**src/rtl/alu_cmd_driver.sv**
```systemverilog
// Command-side initiator for the 8-bit registered ALU: buffers op commands in a FIFO,
// issues each one to the ALU for a single cycle and returns the captured result.
package alu_cmd_driver_pkg;
   typedef struct packed {
      logic [3:0] op;
      logic [7:0] a;
      logic [7:0] b;
   } cmd_t;

   localparam logic [3:0] OP_HOLD = 4'hF;
endpackage

module alu_cmd_driver
   import alu_cmd_driver_pkg::*;
#(
   parameter int unsigned DEPTH = 4
) (
   input  logic       clk,
   input  logic       rst,
   input  logic       cmd_valid,
   output logic       cmd_ready,
   input  logic [3:0] cmd_op,
   input  logic [7:0] cmd_a,
   input  logic [7:0] cmd_b,
   output logic       rsp_valid,
   input  logic       rsp_ready,
   output logic [7:0] rsp_data,
   output logic [3:0] rsp_op,
   output logic       rsp_zero,
   output logic       busy,
   output logic [7:0] alu_in1,
   output logic [7:0] alu_in2,
   output logic [3:0] alu_op,
   output logic       alu_rst,
   input  logic [7:0] alu_out
);
   localparam int unsigned PW = (DEPTH > 1) ? $clog2(DEPTH) : 1;
   localparam int unsigned CW = PW + 1;

   typedef enum logic [1:0] {IDLE, ISSUE, CAPT, RESP} state_t;

   state_t        state, state_nxt;
   cmd_t          mem [DEPTH];
   cmd_t          head;
   logic [PW-1:0] wr_ptr, rd_ptr, wr_ptr_nxt, rd_ptr_nxt;
   logic [CW-1:0] count, count_nxt;
   logic          push_c, pop_c;
   logic          cmd_ready_nxt, busy_nxt;
   logic          rsp_valid_nxt, rsp_zero_nxt, alu_rst_nxt;
   logic [7:0]    rsp_data_nxt, alu_in1_nxt, alu_in2_nxt;
   logic [3:0]    rsp_op_nxt, alu_op_nxt;

   assign head = mem[rd_ptr];

   // Next-state and next-output logic; the ALU is held (op 15) outside ISSUE.
   always_comb begin
      state_nxt     = state;
      push_c        = cmd_valid & cmd_ready;
      pop_c         = 1'b0;
      alu_in1_nxt   = alu_in1;
      alu_in2_nxt   = alu_in2;
      alu_op_nxt    = OP_HOLD;
      alu_rst_nxt   = 1'b0;
      rsp_valid_nxt = rsp_valid;
      rsp_data_nxt  = rsp_data;
      rsp_op_nxt    = rsp_op;
      rsp_zero_nxt  = rsp_zero;

      case (state)
         IDLE: begin
            if (count != '0) begin
               pop_c       = 1'b1;
               alu_in1_nxt = head.a;
               alu_in2_nxt = head.b;
               rsp_op_nxt  = head.op;
               // CLEAR is a one-cycle ALU reset pulse rather than a live opcode
               if (head.op == OP_HOLD) alu_rst_nxt = 1'b1;
               else                    alu_op_nxt  = head.op;
               state_nxt   = ISSUE;
            end
         end
         ISSUE: state_nxt = CAPT;
         CAPT: begin
            rsp_data_nxt  = alu_out;
            rsp_zero_nxt  = (alu_out == 8'h00);
            rsp_valid_nxt = 1'b1;
            state_nxt     = RESP;
         end
         RESP: begin
            if (rsp_ready) begin
               rsp_valid_nxt = 1'b0;
               state_nxt     = IDLE;
            end
         end
         default: state_nxt = IDLE;
      endcase

      wr_ptr_nxt    = push_c ? wr_ptr + PW'(1) : wr_ptr;
      rd_ptr_nxt    = pop_c  ? rd_ptr + PW'(1) : rd_ptr;
      count_nxt     = count + CW'(push_c) - CW'(pop_c);
      cmd_ready_nxt = (count_nxt != CW'(DEPTH));
      busy_nxt      = (state_nxt != IDLE) || (count_nxt != '0);
   end

   always_ff @(posedge clk) begin
      if (!rst) begin
         state     <= IDLE;
         wr_ptr    <= '0;
         rd_ptr    <= '0;
         count     <= '0;
         cmd_ready <= 1'b1;
         busy      <= 1'b0;
         rsp_valid <= 1'b0;
         rsp_data  <= 8'h00;
         rsp_op    <= 4'h0;
         rsp_zero  <= 1'b0;
         alu_in1   <= 8'h00;
         alu_in2   <= 8'h00;
         alu_op    <= OP_HOLD;
         alu_rst   <= 1'b1;
      end else begin
         state     <= state_nxt;
         wr_ptr    <= wr_ptr_nxt;
         rd_ptr    <= rd_ptr_nxt;
         count     <= count_nxt;
         cmd_ready <= cmd_ready_nxt;
         busy      <= busy_nxt;
         rsp_valid <= rsp_valid_nxt;
         rsp_data  <= rsp_data_nxt;
         rsp_op    <= rsp_op_nxt;
         rsp_zero  <= rsp_zero_nxt;
         alu_in1   <= alu_in1_nxt;
         alu_in2   <= alu_in2_nxt;
         alu_op    <= alu_op_nxt;
         alu_rst   <= alu_rst_nxt;
      end
   end

   // FIFO storage needs no reset; the pointers define what is valid
   always_ff @(posedge clk) begin
      if (push_c) mem[wr_ptr] <= '{op: cmd_op, a: cmd_a, b: cmd_b};
   end
endmodule
```
**config.mk**
```make
export PLATFORM = asap7
export DESIGN_NAME = alu_cmd_driver
export DESIGN_NICKNAME = d
export VERILOG_FILES = /design/src/rtl/alu_cmd_driver.sv
export SDC_FILE = /design/constraint.sdc
export NUM_CORES = 1
export LEC_CHECK = 0
export ABC_AREA = 1
export BUFFER_PORTS_ARGS = -buffer_cell BUFx2_ASAP7_75t_R
export CAP_MARGIN = 20
export CORE_ASPECT_RATIO = 0.75
export CORE_MARGIN = 1.2
export CORE_UTILIZATION = 49
export CORNER = TC
export DETAILED_ROUTE_END_ITERATION = 16
export PLACE_DENSITY = 0.7
export RECOVER_POWER = 25
export SLEW_MARGIN = 20
export SYNTH_ARGS = -nofsm -noshare
export SYNTH_HDL_FRONTEND = slang
export SYNTH_SLANG_ARGS = --single-unit
```
**constraint.sdc**
```tcl
# times in ps, capacitances in fF
create_clock -name clk -period 415 [get_ports clk]
set_clock_uncertainty 5 [all_clocks]
set_input_delay 83 -clock clk [delete_from_list [all_inputs] [get_ports clk]]
set_output_delay 83 -clock clk [all_outputs]
set_load 0.5 [all_outputs]
```
## Yosys cells after proc, flatten, opt, wreduce, memory -nomap -nowiden

Memory sizes are Yosys's and may differ from the RTL's. A register that Yosys moved wholly into a read port is not among the register bits.
Cells that the tools add are included.

| storage, ports and cells | value |
|---|---|
| register bits after elaboration | 46 |
| bits in writable memories | 80 |
| input bits | 32 |
| output and inout port bits | 37 |
| word-level logic and storage cells | 53 |
| memories | 1 |

Memories:

| name | words | bits a word | rd ports | clocked after Yosys merged registers in | write ports | RTL line | RTL |
|---|---|---|---|---|---|---|---|
| mem | 4 | 20 | 1 | 1 | 1 | 43 | `cmd_t mem [DEPTH];` |

| cells by class | value |
|---|---|
| add/subtract/negate cells | 4 |
| eq/ne operators | 6 |
| multiplexer cells | 14 |
| bitwise gates (word level) | 4 |
| reductions and logical operators | 10 |

Operator list:

| kind | count |
|---|---|
| $logic_not A8 Y1 | 1 |
| $mux W1 | 8 |
| $mux W2 | 4 |
| $pmux W2 S4 | 1 |
| $reduce_bool A3 Y1 | 2 |
| $add A2 B1 Y2 const B | 2 |
| $eq A2 B2 Y1 const B | 2 |
| $eq A4 B4 Y1 const B | 1 |
| $reduce_and A2 Y1 | 2 |
| $reduce_bool A2 Y1 | 2 |
| $reduce_or A4 Y1 | 1 |
| $add A3 B1 Y3 | 1 |
| $ne A3 B3 Y1 const B | 1 |
| $not A1 Y1 | 3 |
| $sub A3 B1 Y3 | 1 |
| $eq A2 B1 Y1 const B | 1 |
| $logic_not A2 Y1 | 1 |
| $ne A2 B2 Y1 const B | 1 |
| $pmux W1 S2 | 1 |
| $and A1 B1 Y1 | 1 |
| $logic_or A1 B1 Y1 | 1 |

## Longest topological paths before layout

| depth | value |
|---|---|
| depth after elaboration | 6 |
| depth in mapped cells | 10 |
| gate-level depth less buffers | 10 |

## Worst setup path before layout

No wires, ideal clock.

| timing | value |
|---|---|
| kind | reg-to-reg |
| start point | register count[1] |
| end point | register busy |
| data arrival time | 277.8 ps |
| required time | 388.5 ps |
| slack | 110.8 ps |
| cell stages (with the launch flop) | 10 |
| cell sequence | DFFHQNx1 NAND2x1 OAI21x1 NOR2x1 OAI21x1 INVx1 FAx1 INVx1 AOI21x1 AOI21x1 |

| on the way | value |
|---|---|
| word-level cells in the longest chain between the ends | 6 |
| elaborated cells on any way between the ends | 10 |
| those cells by class | 2 x add/sub; 4 x mux; 4 x reduce/logical |

Ends and longest elaborated chain:

| item | RTL line | RTL |
|---|---|---|
| start: declaration | 46 | `logic [CW-1:0] count, count_nxt;` |
| start signal: assignment | 125 | `count <= count_nxt;` |
| branches (longest 5 deep; another with $add A3 B1 Y3) | -- |  |
| $logic_or A1 B1 Y1 (*) | 102 | `busy_nxt = (state_nxt != IDLE) \|\| (count_nxt != '0);` |
| end signal: assignment | 127 | `busy <= busy_nxt;` |
| end: declaration | 30 | `output logic busy,` |

Every way passes the cells marked *.
A chain may end at the register's enable or synchronous reset.

## Worst setup path after layout

| timing | value |
|---|---|
| start point | register count[1] |
| end point | register alu_op[3] |

| on the way | value |
|---|---|
| word-level cells in the longest chain between the ends | 3 |

Ends and longest elaborated chain:

| item | RTL line | RTL |
|---|---|---|
| $reduce_bool A3 Y1 | 71 | `if (count != '0) begin` |
| $not A1 Y1 (no source line) | -- |  |
| $reduce_or A4 Y1 (no source line) | -- |  |
| end signal: assignment | 134 | `alu_op <= alu_op_nxt;` |
| end: declaration | 33 | `output logic [3:0] alu_op,` |

Every way passes these cells.

==> impl_results.md <==
- Run status: complete, no violations
- Final instance area: 87.93 µm²
- WL final: 1350 µm
- RSZ-0062 raised after global routing: false
- Final Max Tran Viols: 0
- Quantity of I/O buffers inserted on ports: 68
- Area growth syn-to-layout: 12.12%
- CTS root buf: BUFx4
- Power Total: 1.937 mW
- CTS Buf Count: 17
- Nets: 680
- Synthesized cell area: 78.43 µm²
- Final Hold Fails: 0
- Later-pin clock latency in the skew report: 83 ps
- Setup WS pre-CTS: around 84 ps
- Vias in the first global route: 4859
- Fin Setup TNS: 0 ps
- Seq cells post-synth: between 100 and 150
- Final ANT Viol Nets: 0
- CTS H-tree lvls: 4
- Achievable frequency: 2.889 GHz
- Adder-cell share of the synthesized area: 0.2603%
- Xor/xnor share of the synthesized area: 0.4090%
- Num rows: 40
- Inst Count DP: between 700 and 800
- Net Count, Synth: 623
- Maximum number of pins on one net before global-route repair: 42
- Wire length per cell: 1.829 µm
- Mapped Cells: 590
- Tmin final: 346.2 ps
- Drc violations: 0
- Worst-margin pin slew: 203.6 ps
- Required @ worst endpoint: 476 ps
- Fin crit share: 83.42%
- Seq/Total Area, Yosys: 47.59%
- Post-CTS Setup Inserts: 0
- Layout Utilization: 56.05%
- First-pass GRT wire length: 2208 µm
- Leakage dissipation: ~73 nW
- First-pass DRT Iterations: 3
- Combinational family with the most area after synthesis: compound AO/OA/AOI/OAI gates
- Yosys cell types: 27
- Ys Warns: 1
- VDD IR max: about 6.4 mV
- Max cap viols: 0
- Post-synthesis simple-gate area fraction: 16.97%
- Hold Crit Class: in -> reg
- Critical path fanouts, max: 41
- Worst hold margin: 19.93 ps
- Final HPWL DP: about 860 µm
- Initial Util: roughly 50%
- Avg Vias per Cell: a little under 7
- Synth Area per Inst: roughly 0.13 µm²
- Power Density: 22020 nW/µm²
- CP Capture Type: register
- Area after DPL: around 83 µm²
- WP data arrival: 407 ps
- Crit path launch type: register
- Hold Buf Count CTS: 0
- Core area: 156.9 µm²
- GRT overflow: 0
- # resized after CTS: 0
- TritonCTS clock tree: built
- Clock slew at reported path FFs: roughly 14 ps
- Routability cong.: 0.5094
- Io pins: 69
- Crit path kind: reg -> reg
- # diodes: 0
- Die height: roughly 13 µm
- Clock buffer depth: 2
- Die area: 227.2 µm²
- Via Count: 5026
- Die width: 17.01 µm
- GRT Total Usage: 7.508%
- Initial detailed-routing violation count: 63
- Non-filler cells, final: 738
- Final setup margin: slightly below 70 ps
- Slew margin rel.: 36.37%
- Complex-gate fraction of the synthesized area: 27.66%
- Fraction of layout cells with a size suffix above 1: 20.06%
- Setup Viol. Count Final: 0
- Sink Count: 128
[cell type report]
type	instances	area (µm²)
inverter	51	2.304
multi-input combinational	375	35.15
sequential	128	37.32
fill	833	68.95
clock buffer	29	5.220
clock inverter	1	0.07290
tap	80	2.333
timing repair buffer	74	5.526
[state kept, by name, indices dropped and copies added (netlist names), named ones only]
| register | count |
|---|---|
| alu_op | 4 |
| rsp_op | 4 |
| busy | 1 |
| count | 3 |
| mem | 80 |
| rsp_data | 8 |
| cmd_ready | 1 |
| alu_rst | 1 |
| rsp_valid | 1 |
| rsp_zero | 1 |
| alu_in1 | 8 |
| rd_ptr | 2 |
| alu_in2 | 8 |
| wr_ptr | 2 |
| state | 2 |
[layer usage]
layer  share of wire, %  GRT usage (%)  routed length, µm
M2                   43          17.31                576
M3                   45          14.18                608
M4                  9.0          3.075                121
M5                  3.2          2.313                 43
M6                    0              0                  0
M7                    0              0                  0
[layout by cell type (no fill, tap or decap), types with 3 or more instances in the layout]
master / instances
AND3x1: 6
AO21x1: 167
AOI21x1: 28
BUFx10: 18
BUFx2: 70
BUFx3: 4
BUFx4f: 8
DFFHQNx1: 128
INVx1: 48
INVx3: 3
NAND2x1: 28
NAND3x1: 3
NOR2x1: 97
OA21x2: 18
OAI21x1: 12
OAI22x1: 4
[logic make-up (layout without fill, tap and decap cells)]
logic type	count (synthesis)	in the layout
compound gates	229	229
simple gates	143	143
flops	128	128
buf+inv	87	155
xor+xnor	2	2
fa+ha+maj	1	1
[synthesized netlist by cell type]
cell / number / area (µm²)
OAI22x1: 4 / 0.5832
NAND3x1: 3 / 0.4811
AND3x4: 2 / 0.4082
FAx1: 1 / 0.2041
INVx2: 1 / 0.05832
XOR2x2: 1 / 0.1604
AND2x4: 1 / 0.1458
OA21x2: 18 / 1.837
NOR2x1: 96 / 8.398
DFFHQNx1: 128 / 37.32
BUFx3: 2 / 0.1750
NAND2x2: 1 / 0.1458
INVx1: 47 / 2.056
OAI21x1: 12 / 1.400
XNOR2x2: 1 / 0.1604
BUFx4f: 5 / 0.5832
NAND2x1: 27 / 2.362
OR2x6: 1 / 0.1750
BUFx2: 24 / 1.750
AND3x1: 6 / 0.5249
NOR2x2: 2 / 0.2916
BUFx6f: 5 / 0.7290
OR3x1: 2 / 0.1750
INVx3: 3 / 0.2187
OR4x1: 2 / 0.2041
AO21x1: 167 / 14.61
AOI21x1: 28 / 3.266
[worst paths after layout]
check,endpoint,start,slack (ps),depth (start not counted)
setup reg to reg,alu_op[3]$_SDFF_PP1_,count[1]$_SDFF_PN0_,69,7
hold / removal,rsp_data[0]$_SDFFE_PN0P_,alu_out[0],20,2
setup / recovery,alu_op[3]$_SDFF_PP1_,count[1]$_SDFF_PN0_,69,7
hold reg to reg,rsp_zero$_SDFFE_PN0P_,rsp_zero$_SDFFE_PN0P_,62,2
[power by group]
part           leakage [nW]  internal [mW]  switching (mW)
clock network          7.60          0.250           0.138
logic                  36.6          0.365           0.385
registers              29.1          0.689           0.109
total                  73.3           1.30           0.633
[worst max-delay path: stages (launching register included)]
cell and delay (ps):
DFFHQNx1 74, NAND2x1 22, OAI21x1 20, BUFx2 96, INVx2 47, NAND2x1 24
AOI21x1 23, NAND2x1 16
Note: power is estimated with default switching activity, not from simulation.
